===== src/rtl/memory_arbiter.sv =====
// Arbitrates icache and dcache requests onto a single RAM port.
// dcache has priority; a saturating starvation counter forces icache after STARVE_MAX dcache grants.
module memory_arbiter #(
  parameter int unsigned STARVE_MAX = 4
) (
  input  logic        CLK,
  input  logic        nRST,
  input  logic        iREN,
  input  logic [31:0] iaddr,
  output logic        iwait,
  output logic [31:0] iload,
  input  logic        dREN,
  input  logic        dWEN,
  input  logic [31:0] daddr,
  input  logic [31:0] dstore,
  output logic        dwait,
  output logic [31:0] dload,
  output logic        ramREN,
  output logic        ramWEN,
  output logic [31:0] ramaddr,
  output logic [31:0] ramstore,
  input  logic [31:0] ramload,
  input  logic [1:0]  ramstate
);

  localparam int unsigned SW = $clog2(STARVE_MAX + 1);
  localparam logic [1:0] RAM_ACCESS = 2'd2;
  localparam logic [SW-1:0] STARVE_TOP = SW'(STARVE_MAX);

  typedef enum logic [1:0] {
    IDLE   = 2'd0,
    DGRANT = 2'd1,
    IGRANT = 2'd2
  } state_t;

  state_t          state, next_state;
  logic [SW-1:0]   starve, next_starve;
  logic            dreq, access;

  assign dreq   = dREN | dWEN;
  assign access = (ramstate == RAM_ACCESS);
  assign iwait  = iREN & ~((state == IGRANT) & access);
  assign dwait  = dreq & ~((state == DGRANT) & access);

  // State and starvation counter registers
  always_ff @(posedge CLK, negedge nRST) begin
    if (!nRST) begin
      state  <= IDLE;
      starve <= '0;
    end else begin
      state  <= next_state;
      starve <= next_starve;
    end
  end

  // Next-state, starvation update and RAM/load steering
  always_comb begin
    next_state  = state;
    next_starve = starve;
    ramREN      = 1'b0;
    ramWEN      = 1'b0;
    ramaddr     = '0;
    ramstore    = '0;
    iload       = '0;
    dload       = '0;
    case (state)
      IDLE: begin
        if (dreq && (!iREN || (starve < STARVE_TOP))) next_state = DGRANT;
        else if (iREN)                                 next_state = IGRANT;
      end
      DGRANT: begin
        ramaddr  = daddr;
        ramstore = dstore;
        ramWEN   = dWEN;
        ramREN   = dREN & ~dWEN;
        dload    = ramload;
        if (!dreq) begin
          next_state = IDLE;
        end else if (access) begin
          next_state = IDLE;
          if (iREN) next_starve = (starve == STARVE_TOP) ? starve : starve + SW'(1);
          else      next_starve = '0;
        end
      end
      IGRANT: begin
        // Read enable follows the request so a withdrawal drops it at once
        ramaddr = iaddr;
        ramREN  = iREN;
        iload   = ramload;
        if (!iREN) begin
          next_state = IDLE;
        end else if (access) begin
          next_state  = IDLE;
          next_starve = '0;
        end
      end
      default: next_state = IDLE;
    endcase
  end

endmodule

===== config.mk =====
export PLATFORM = asap7
export DESIGN_NAME = memory_arbiter
export DESIGN_NICKNAME = d
export VERILOG_FILES = /design/src/rtl/memory_arbiter.sv
export SDC_FILE = /design/constraint.sdc
export NUM_CORES = 1
export LEC_CHECK = 0
export ABC_CLOCK_PERIOD_IN_PS = 677
export BUFFER_PORTS_ARGS = -buffer_cell BUFx2_ASAP7_75t_R
export CAP_MARGIN = 20
export CORE_MARGIN = 3
export CORE_UTILIZATION = 33
export CORNER = TC
export DETAILED_ROUTE_END_ITERATION = 8
export GPL_ROUTABILITY_DRIVEN = 0
export GPL_TIMING_DRIVEN = 0
export MAX_ROUTING_LAYER = M5
export PLACE_DENSITY = 0.88
export SETUP_SLACK_MARGIN = 20.0
export SYNTH_ARGS = -nofsm -noshare
export SYNTH_HDL_FRONTEND = slang
export SYNTH_SLANG_ARGS = --single-unit

===== constraint.sdc =====
# times in ps, capacitances in fF
create_clock -name CLK -period 677 [get_ports CLK]
set_clock_uncertainty 10 [all_clocks]
set_input_delay 135.4 -clock CLK [delete_from_list [all_inputs] [get_ports CLK]]
set_output_delay 135.4 -clock CLK [all_outputs]
set_load 3 [all_outputs]

After elaboration in Yosys (flattened, before gate mapping)
Index checks and enable logic that the tools add are counted.

word-level totals
  flip-flop bits (word level) = 5
  output and inout port bits = 132
  logic and storage cells = 48
  bits of input ports = 135

operators by class
  muxes and demuxes = 19
  reductions and logical operators = 6
  equality and inequality tests = 10
  $add $sub $neg = 1
  bitwise logic cells = 9
  order comparisons = 1

operators with widths
  kind                 count
  $mux 32              3
  $pmux 32 s2          1
  $mux 3               6
  $mux 2               5
  $ne 2x2->1 const B   4
  $ne 3x3->1 const B   2
  $pmux 2 s3           1
  $pmux 3 s2           1
  $reduce_and 6->1     1
  $and 1x1->1          5
  $eq 2x2->1 const B   2
  $add 3x1->3 const B  1
  $eq 3x3->1 const B   1
  $lt 3x3->1 const B   1
  $not 1->1            3
  $eq 2x1->1 const B   1
  $logic_not 2->1      1
  $pmux 1 s2           1
  $reduce_bool 2->1    1
  $logic_and 1x1->1    1
  $logic_not 1->1      1
  $logic_or 1x1->1     1
  $mux 1               1
  $or 1x1->1           1

Logic depth before layout (Yosys ltp)
Gate-level depths: netlist of the first run.

  depth after elaboration = 6
  depth in mapped cells = 6
  depth with buffers taken out = 5

Least setup slack after synthesis of the first run
Ideal clock, no wire load.

  path kind = register to output
  start = register state[0]
  end = output dload[22]
  path slack = 340.4 ps
  cell stages (with the launch flop) = 6
  required time = 531.6 ps
  path buffers = 3
  data arrival time = 191.2 ps
  path through = DFFASRHQNx1 -> BUFx6f -> INVx4 -> BUFx2 -> BUFx2 -> AND3x1

on the way
  longest elaborated chain between the ends = 2

ends and longest elaborated chain
  element                 line  source
  start, declared         36    state_t state, next_state;
  start signal, assigned  51    state <= next_state;
  $eq 2x1->1              66    case (state)
  $mux 32                 66
  end, declared           17    output logic [31:0] dload,

Every way passes these cells.

Worst setup path after layout of the first run
  start = register state[0]
  end = output ramstore[26]

on the way
  longest elaborated chain between the ends = 2

ends and longest elaborated chain
  element        line  source
  $eq 2x1->1     66
  $mux 32        66
  end, declared  21    output logic [31:0] ramstore,

Every way passes these cells.

==> results.py, run 1 <==
metrics = {
    "routing": {
        "firstDrtPassIters": 3,
        "avgRoutedWirePerCell_um": 2.98,
        "m2_length_um": 433,
        "dr_total_vias": 3361,
        "drc": 0,
        "vias_per_cell": 6.31,
        "drtAntennaViolNets": 0,
        "routed_wl_um": 1590,
        "wl_m3_um": 599,
        "m4_length_um": 344,
        "drt_iter0_drc": 64,
    },
    "grt": {
        "grt_util_m3_pct": 15.8,
        "use_m2_pct": 13.9,
        "grt_usage_pct": 12.1,
        "overflow": 0,
        "grt_pass1_vias": 3198,
        "grt.busiest_layer": "M3",
        "grt_pass1_wl_um": 2140,
        "grt_max_degree": 11,
        "use_m4_pct": 10.1,
    },
    "sta": {
        "max_freq_mhz": 2460,
        "setup_violations": 0,
        "fin_crit_sh_pct": 59.9,
        "finalWorstPathRequiredPeriod_ps": 406,
        "worst_pin_slew_ps": 45.7,
        "rsz0062_at_grt": "false",
        "finalHoldViolations": 0,
        "drv_slew": 0,
        "fin_ws_ps": 271,
        "maxSlewHeadroom_pct": 85.7,
        "setup-tns-final_ps": 0,
    },
    "placed_design": {
        "dp_slack_ps": 300,
        "io_buffers": 266,
        "hpwl_um": 1480,
    },
    "yosys": {
        "seq_area_frac_synth_pct": 9.25,
        "ys_types": 25,
        "ys_warn_count": 1,
        "synth_area_um2": 20.5,
        "synth_top_area_share_pct": 42.3,
        "avgSynthCellArea_um2": 0.101,
        "synth_top_area_cell": "AND3x1",
        "yosys_register_bits": 5,
        "synth.area.top_cells": "AND3x1, AO22x1, BUFx2",
        "postSynthCellCount": 203,
    },
    "run_status": {
        "status": "complete, no violations",
    },
    "setup_path": {
        "path_buf_inv": 5,
        "required_ps": 532,
        "cp_max_fo": 10,
        "slowest_stage": "DFFASRHQNx1",
        "crit_chain": "BUFx6f, INVx4, BUFx2, BUFx2, AND3x1, BUFx2",
        "crit_arrival_ps": 260,
        "critical_path_class": "flop to primary output",
        "path_delay_family": "buffers and inverters",
        "slowest_delay_ps": 59,
        "cp-end-kind": "primary output",
        "startpoint_type": "flop",
        "crit_path_frequent_cell": "BUFx2",
    },
    "floorplanning": {
        "die_h_um": 13.9,
        "core-area_um2": 59.2,
        "initial_core_util_pct": 34.6,
        "row_count": 28,
        "dieWidth_um": 13.9,
        "io_pins": 267,
        "die_area_um2": 193,
    },
    "clock_tree": {
        "htree_levels": 1,
        "cts-root-buf": "BUFx2",
        "cts_tree": "done",
        "clock-sinks": 5,
        "ctsResizeCount": 0,
        "cts_buffer_depth": 2,
        "hold_buffers": 0,
        "cts_setup_buffers": 0,
        "path_clk_slew_ps": 12,
        "cts_buffers": 3,
        "clock_latency_ps": 36,
    },
    "layout": {
        "multi_input_area_um2": 15.9,
        "seq_area_um2": 1.90,
        "antennaDiodeCount": 0,
        "nets": 613,
        "fill_cells": 345,
        "drive_gt1_share_pct": 65.8,
        "area_growth_pct": 105,
    },
    "pwr": {
        "p_per_area_nw_per_um2": 7270,
        "total_power_uw": 305,
        "ir_worst_vdd_mv": 1.60,
        "leakage_uw": 0.0383,
    },
    "run": {
        "max_cap_violations": 0,
    },
    "hold_path": {
        "hp-class": "flop to flop",
    },
}
## cell usage after synthesis
| cell | instances |
|---|---|
| INVx1 | 6 |
| AO21x1 | 3 |
| AO22x2 | 1 |
| AO22x1 | 32 |
| AND3x1 | 99 |
| OR4x1 | 1 |
| DFFASRHQNx1 | 5 |
| AND2x2 | 3 |
| OA211x2 | 2 |
| BUFx6f | 2 |
| OAI22x1 | 1 |
| AND4x1 | 1 |
| AO32x1 | 1 |
| AND5x1 | 1 |
| OA21x2 | 6 |
| NOR2x1 | 2 |
| AOI211x1 | 1 |
| TIEHIx1 | 1 |
| AO21x2 | 1 |
| BUFx2 | 26 |
| NAND2x1 | 3 |
| OR2x2 | 1 |
| INVx4 | 1 |
| OR3x1 | 2 |
| INVx3 | 1 |
## worst paths after layout
check / start / to / slack [ps] / cells after the start
setup / recovery: state[0] / ramstore[26] / 271 / 6
hold / removal: starve[1] / starve[1] / 57 / 1
setup reg to reg: state[0] / starve[1] / 448 / 6
hold reg to reg: starve[1] / starve[1] / 57 / 1
max in group asynchronous: nRST / starve[1] / 560 / 1
min in group asynchronous: nRST / state[1] / 82 / 1
## state kept, by name (all words and copies together) (netlist names)
name,cells
starve,3
state,2
## layout make-up
type,count,share of cell area [%]
multi-input combinational,161,38.0
tap,56,3.89
tie,5,0.521
sequential,5,4.52
inverter,8,1.01
timing repair buffer,266,46.2
clock buffer,4,0.695
buffer,28,5.21
## metal layers
| metal | part of all wire (%) | vias to the layer above |
|---|---|---|
| M7 | 0 | - |
| M3 | 38 | 384 |
| M5 | 13 | 0 |
| M4 | 22 | 139 |
| M2 | 27 | 1529 |
| M1 | - | 1309 |
| M6 | 0 | 0 |
## power breakdown
group | internal, uW | switching (uW) | leakage (uW)
sequential | 11.9 | 3.00 | 0.000787
combinational | 122 | 159 | 0.0372
clock | 5.90 | 3.49 | 0.000273
## kinds of logic after synthesis
logic type | synth area share, %
simple gates | 48.5
flops | 9.25
other cells | 0.214
compound gates | 29.3
buf+inv | 12.7
## through the flow
stage	util [%]	cells	hold WS (ps)	instance area [um2]
finish	70.9	533	57.5	42.0
global route	70.9	533	59.3	42.0
CTS	70.9	533	56.0	42.0
detailed placement	70.4	529	56.5	41.7
global placement	70.4	529	55.8	41.7
floorplan	-	207	50.7	20.7
## cell usage in the layout, fill, tap and decap left out
cell         count
AO22x2           1
AO21x1           3
AOI211x1         1
AND4x1           1
OA21x2           6
AND2x2           3
BUFx6f           2
BUFx2          296
OR4x1            1
NOR2x1           2
AO22x1          32
DFFASRHQNx1      5
INVx3            1
AO21x2           1
TIEHIx1          5
OA211x2          2
OR3x1            2
INVx4            1
OAI22x1          1
AND5x1           1
AND3x1          99
OR2x2            1
NAND2x1          3
INVx1            6
AO32x1           1
No activity file was read; power rests on OpenSTA's default activity.
==> run 2, diff against run 1 <==
- ABC_CLOCK_PERIOD_IN_PS: 677 -> 420
- CORE_UTILIZATION: 33 -> 31
- PLACE_DENSITY: 0.88 -> 0.84
- clock period: 677 -> 420 ps (I/O delays scaled with it)
==> run 2 against run 1 <==
  * Hold slack got worse by 28 ps
  * Setup slack got worse by 210 ps
  * Wire length rose by 1.5%
  * Die area rose by 3.6%
  * Clock-buffer cell count did not move
  * Via count rose by 2.2%
  * Largest power group unchanged
  * Highest routed layer unchanged
==> results.py, run 2 (synthesized netlist as in run 1, its figures left out) <==
metrics = {
    "run_status": {
        "status": "complete, no violations",
    },
    "grt": {
        "grt_pass1_wl_um": 2170,
        "overflow": 0,
        "grt_max_degree": 11,
        "grt_pass1_vias": 3258,
        "grt_usage_pct": 11.9,
    },
    "sta": {
        "finalWorstPathRequiredPeriod_ps": 355,
        "finalHoldViolations": 0,
        "max_freq_mhz": 2810,
        "worst_pin_slew_ps": 46.6,
        "fin_crit_sh_pct": 84.6,
        "setup_violations": 0,
        "rsz0062_at_grt": "false",
        "drv_slew": 0,
        "maxSlewHeadroom_pct": 85.4,
        "hold_ws_ps": 29.9,
        "setup-tns-final_ps": 0,
    },
    "layout": {
        "final_cell_mix": "BUFx2, AND3x1, AO22x1",
        "largest_register": "starve",
        "seq_area_um2": 1.90,
        "final_common_cell": "BUFx2",
        "fill_cells": 404,
        "multi_input_area_um2": 15.9,
        "area_growth_pct": 105,
        "antennaDiodeCount": 0,
        "largest_register_ffs": 3,
        "nets": 613,
        "final_area_um2": 42.0,
        "final_util_pct": 66.3,
        "drive_gt1_share_pct": 65.8,
        "final_cells": 535,
        "top_regs": "starve: 3 flops, state: 2 flops",
    },
    "clock_tree": {
        "clock_latency_ps": 36,
        "clock-sinks": 5,
        "cts_tree": "done",
        "htree_levels": 1,
        "ctsResizeCount": 0,
        "cts_setup_buffers": 0,
        "cts-root-buf": "BUFx2",
        "path_clk_slew_ps": 13,
        "hold_buffers": 0,
        "cts_buffer_depth": 2,
        "cts_buffers": 3,
    },
    "setup_path": {
        "required_ps": 326,
        "crit_end": "ramstore[7]",
        "crit_path_start": "state[0]",
        "crit_arrival_ps": 261,
        "reg2reg_to": "starve[2]",
        "critical_path_class": "flop to primary output",
        "r2r_start": "state[0]",
        "startpoint_type": "flop",
        "cp-end-kind": "primary output",
        "cp_max_fo": 10,
        "rrSetupSlack_ps": 191,
        "rr_worst_depth": 6,
    },
    "placed_design": {
        "io_buffers": 266,
        "post-place-cells": 531,
        "place_area_um2": 41.7,
        "hpwl_um": 1510,
    },
    "hold_path": {
        "hp-class": "input port to async pin",
    },
    "floorplanning": {
        "core-area_um2": 63.4,
        "initial_core_util_pct": 32.3,
        "die_h_um": 14.1,
        "row_count": 29,
        "die_area_um2": 200,
        "dieWidth_um": 14.1,
        "io_pins": 267,
    },
    "routing": {
        "dr_total_vias": 3436,
        "firstDrtPassIters": 3,
        "drc": 0,
        "drt_iter0_drc": 97,
        "routed_wl_um": 1610,
        "avgRoutedWirePerCell_um": 3.02,
        "vias_per_cell": 6.42,
        "drtAntennaViolNets": 0,
    },
    "run": {
        "max_cap_violations": 0,
    },
    "pwr": {
        "ir_worst_vdd_mv": 2.32,
        "p_per_area_nw_per_um2": 11800,
        "leakage_uw": 0.0383,
    },
}
==> run 2: cell counts in the layout (fill, tap and decap cells not counted) <==
No cell type changed its count.
==> run 2: metrics by stage <==
step	power, uW	setup slack, ps
6_report	494	64.7
2_1_floorplan	315	135
5_1_grt	516	54.2
3_5_place_dp	483	106
3_3_place_gp	480	108
4_1_cts	499	65.5
==> run 2: how the worst min path moves through the flow <==
stage	cells after the start	slack [ps]	to	start
2_1_floorplan	1	51	starve[1]	starve[1]
6_report	1	30	starve[1]	nRST
5_1_grt	1	30	starve[0]	nRST
4_1_cts	1	31	starve[0]	nRST
3_5_place_dp	1	56	starve[1]	starve[1]
3_3_place_gp	1	55	starve[1]	starve[1]
==> run 2: layout make-up <==
| class | count | share of cell area, % |
|---|---|---|
| inverters | 8 | 1.01 |
| clock buffers | 4 | 0.694 |
| multi-input cells | 161 | 37.9 |
| plain buffers | 28 | 5.20 |
| repair buffers | 266 | 46.1 |
| tie cells | 5 | 0.520 |
| well taps | 58 | 4.02 |
| flip-flops and latches | 5 | 4.51 |
==> run 2: critical path, cell delays in order, from the launching register on <==
cell	delay, ps
DFFASRHQNx1	59
BUFx6f	27
INVx4	12
BUFx2	31
BUFx2	37
AND3x1	30
BUFx2	25
==> run 2: where the power goes <==
part	switching [uW]	internal, uW
Clock	6.10	9.52
Combinational	258	197
Sequential	4.91	19.1
==> run 2: per-layer routing <==
layer  GRT usage [%]  routed length [um]
M7                 -                   0
M6                 -                   0
M5              5.83                 185
M4              11.6                 408
M3              15.0                 579
M2              13.9                 441
==> run 3, diff against run 2 <==
- ABC_CLOCK_PERIOD_IN_PS: 420 -> 310
- CORE_UTILIZATION: 31 -> 28
- PLACE_DENSITY: 0.84 -> 0.8
- clock period: 420 -> 310 ps (I/O delays scaled with it)
==> run 3 against run 2 <==
  * Critical path depth unchanged
  * Core utilization increased by 3.7 points
  * Clock-buffer cell count unchanged
  * Clock power increased by 31%
  * Sequential power increased by 36%
  * Setup slack got worse by 58 ps
  * Via count increased by 0.64%
  * Hold slack got worse by 21 ps
==> results.py, run 3 (synthesized netlist as in run 1, its figures left out) <==
metrics = {
    "placed_design": {
        "hpwl_um": 1510,
        "io_buffers": 266,
        "dp_slack_ps": 15.4,
    },
    "hold_path": {
        "hp-class": "input port to async pin",
    },
    "layout": {
        "final_common_cell": "BUFx2",
        "fill_cells": 387,
        "top_regs": "starve: 3 flops, state: 2 flops",
        "antennaDiodeCount": 0,
        "final_cell_mix": "BUFx2, AND3x1, BUFx3",
        "drive_gt1_share_pct": 73.0,
        "largest_register": "starve",
        "nets": 624,
        "area_growth_pct": 135,
        "largest_register_ffs": 3,
    },
    "pwr": {
        "comb_power_share_pct": 93.7,
        "pwr-share-clk_pct": 2.4,
        "pwr-share-seq_pct": 3.9,
        "leakage_uw": 0.0526,
        "ir_worst_vdd_mv": 3.87,
        "p_per_area_nw_per_um2": 17700,
        "p_int_uw": 450,
        "p_sw_uw": 400,
        "p_sw_share_pct": 47.1,
    },
    "run": {
        "max_cap_violations": 0,
    },
    "sta": {
        "rsz0062_at_grt": "true",
        "drv_slew": 0,
        "setup-tns-final_ps": 0,
        "maxSlewHeadroom_pct": 85.3,
        "max_freq_mhz": 3300,
        "setup_violations": 0,
        "fin_crit_sh_pct": 97.7,
        "finalWorstPathRequiredPeriod_ps": 303,
        "worst_pin_slew_ps": 47.1,
        "hold_ws_ps": 8.88,
        "finalHoldViolations": 0,
        "fin_ws_ps": 7.16,
    },
    "clock_tree": {
        "cts-root-buf": "BUFx2",
        "clock-sinks": 5,
        "clock_latency_ps": 36,
        "cts_buffer_depth": 2,
        "cts_tree": "done",
        "cts_buffers": 3,
        "path_clk_slew_ps": 12,
        "htree_levels": 1,
    },
    "routing": {
        "dr_total_vias": 3458,
        "firstDrtPassIters": 4,
        "drc": 0,
        "routed_wl_um": 1730,
        "wl_m3_um": 657,
        "avgRoutedWirePerCell_um": 3.15,
        "m2_length_um": 510,
        "top_layer": "M5",
        "m4_length_um": 342,
        "drt_iter0_drc": 74,
        "drtAntennaViolNets": 0,
        "vias_per_cell": 6.31,
    },
    "setup_path": {
        "cp-end-kind": "primary output",
        "required_ps": 238,
        "startpoint_type": "flop",
        "cp_max_fo": 10,
        "critical_path_class": "flop to primary output",
        "crit_arrival_ps": 231,
    },
    "floorplanning": {
        "row_count": 30,
        "core-area_um2": 68.7,
        "initial_core_util_pct": 29.8,
        "die_area_um2": 212,
        "io_pins": 267,
        "die_h_um": 14.6,
        "dieWidth_um": 14.6,
    },
    "grt": {
        "grt_usage_pct": 12.0,
        "overflow": 0,
        "grt_pass1_vias": 3438,
        "grt_max_degree": 11,
        "grt_pass1_wl_um": 2330,
    },
    "run_status": {
        "status": "complete, no violations",
    },
}
[run 3: final timing paths]
path / startpoint / to / slack, ps / depth (start not counted)
worst max-delay path: state[0] / ramstore[25] / 7 / 6
worst min-delay path: nRST / starve[1] / 9 / 1
worst max register to register: state[1] / starve[1] / 69 / 6
worst min register to register: starve[1] / starve[1] / 60 / 1
max in group asynchronous: nRST / state[0] / 266 / 1
min in group CLK: starve[1] / starve[1] / 60 / 1
[run 3: critical path, cell delays in order, from the launching register on]
cell and delay [ps]:
DFFASRHQNx1 59, BUFx6f 26, INVx5 14, BUFx12f 21, BUFx6f 21, AND3x1 28, BUFx3 22
[run 3: cell type report]
cell class	count	area, um2	share of cell area, %
multi-input combinational	163	16.7	34.8
tap	60	1.75	3.64
sequential	5	1.90	3.94
tie	5	0.219	0.455
clock buffer	4	0.292	0.607
timing repair buffer	275	23.2	48.2
buffer	28	3.51	7.31
inverter	8	0.481	1.00
[run 3: metrics by stage]
stage | area (um2) | util (%) | std cells | power [uW]
2_1_floorplan | 20.7 | - | 207 | 427
3_3_place_gp | 41.8 | 60.9 | 533 | 651
3_5_place_dp | 41.8 | 60.9 | 533 | 655
4_1_cts | 47.5 | 69.2 | 547 | 843
5_1_grt | 48.1 | 70.0 | 548 | 884
6_report | 48.1 | 70.0 | 548 | 850
[run 3: what timing repair did]
item,4_1_cts,5_1_grt
cloned,5,0
hold buffers,0,0
endpoints found under the setup margin,128,124
gates resized for setup,191,13
pin swaps,28,23
setup buffers,5,1
[run 3: metal layers]
layer	vias to the layer above	GRT usage, %
M1	1333	-
M2	1640	15.0
M3	348	15.6
M4	137	9.32
M5	0	6.18
M6	0	-
M7	-	-
[run 3: power by group through the flow]
stage | registers [uW] | clock network, uW | logic (uW)
after floorplan | 31.7 | 0 | 396
after global placement | 32.7 | 0 | 618
after detailed placement | 32.9 | 0 | 622
after CTS | 32.6 | 20.7 | 790
after global routing | 33.1 | 21.9 | 829
final | 32.8 | 20.5 | 797
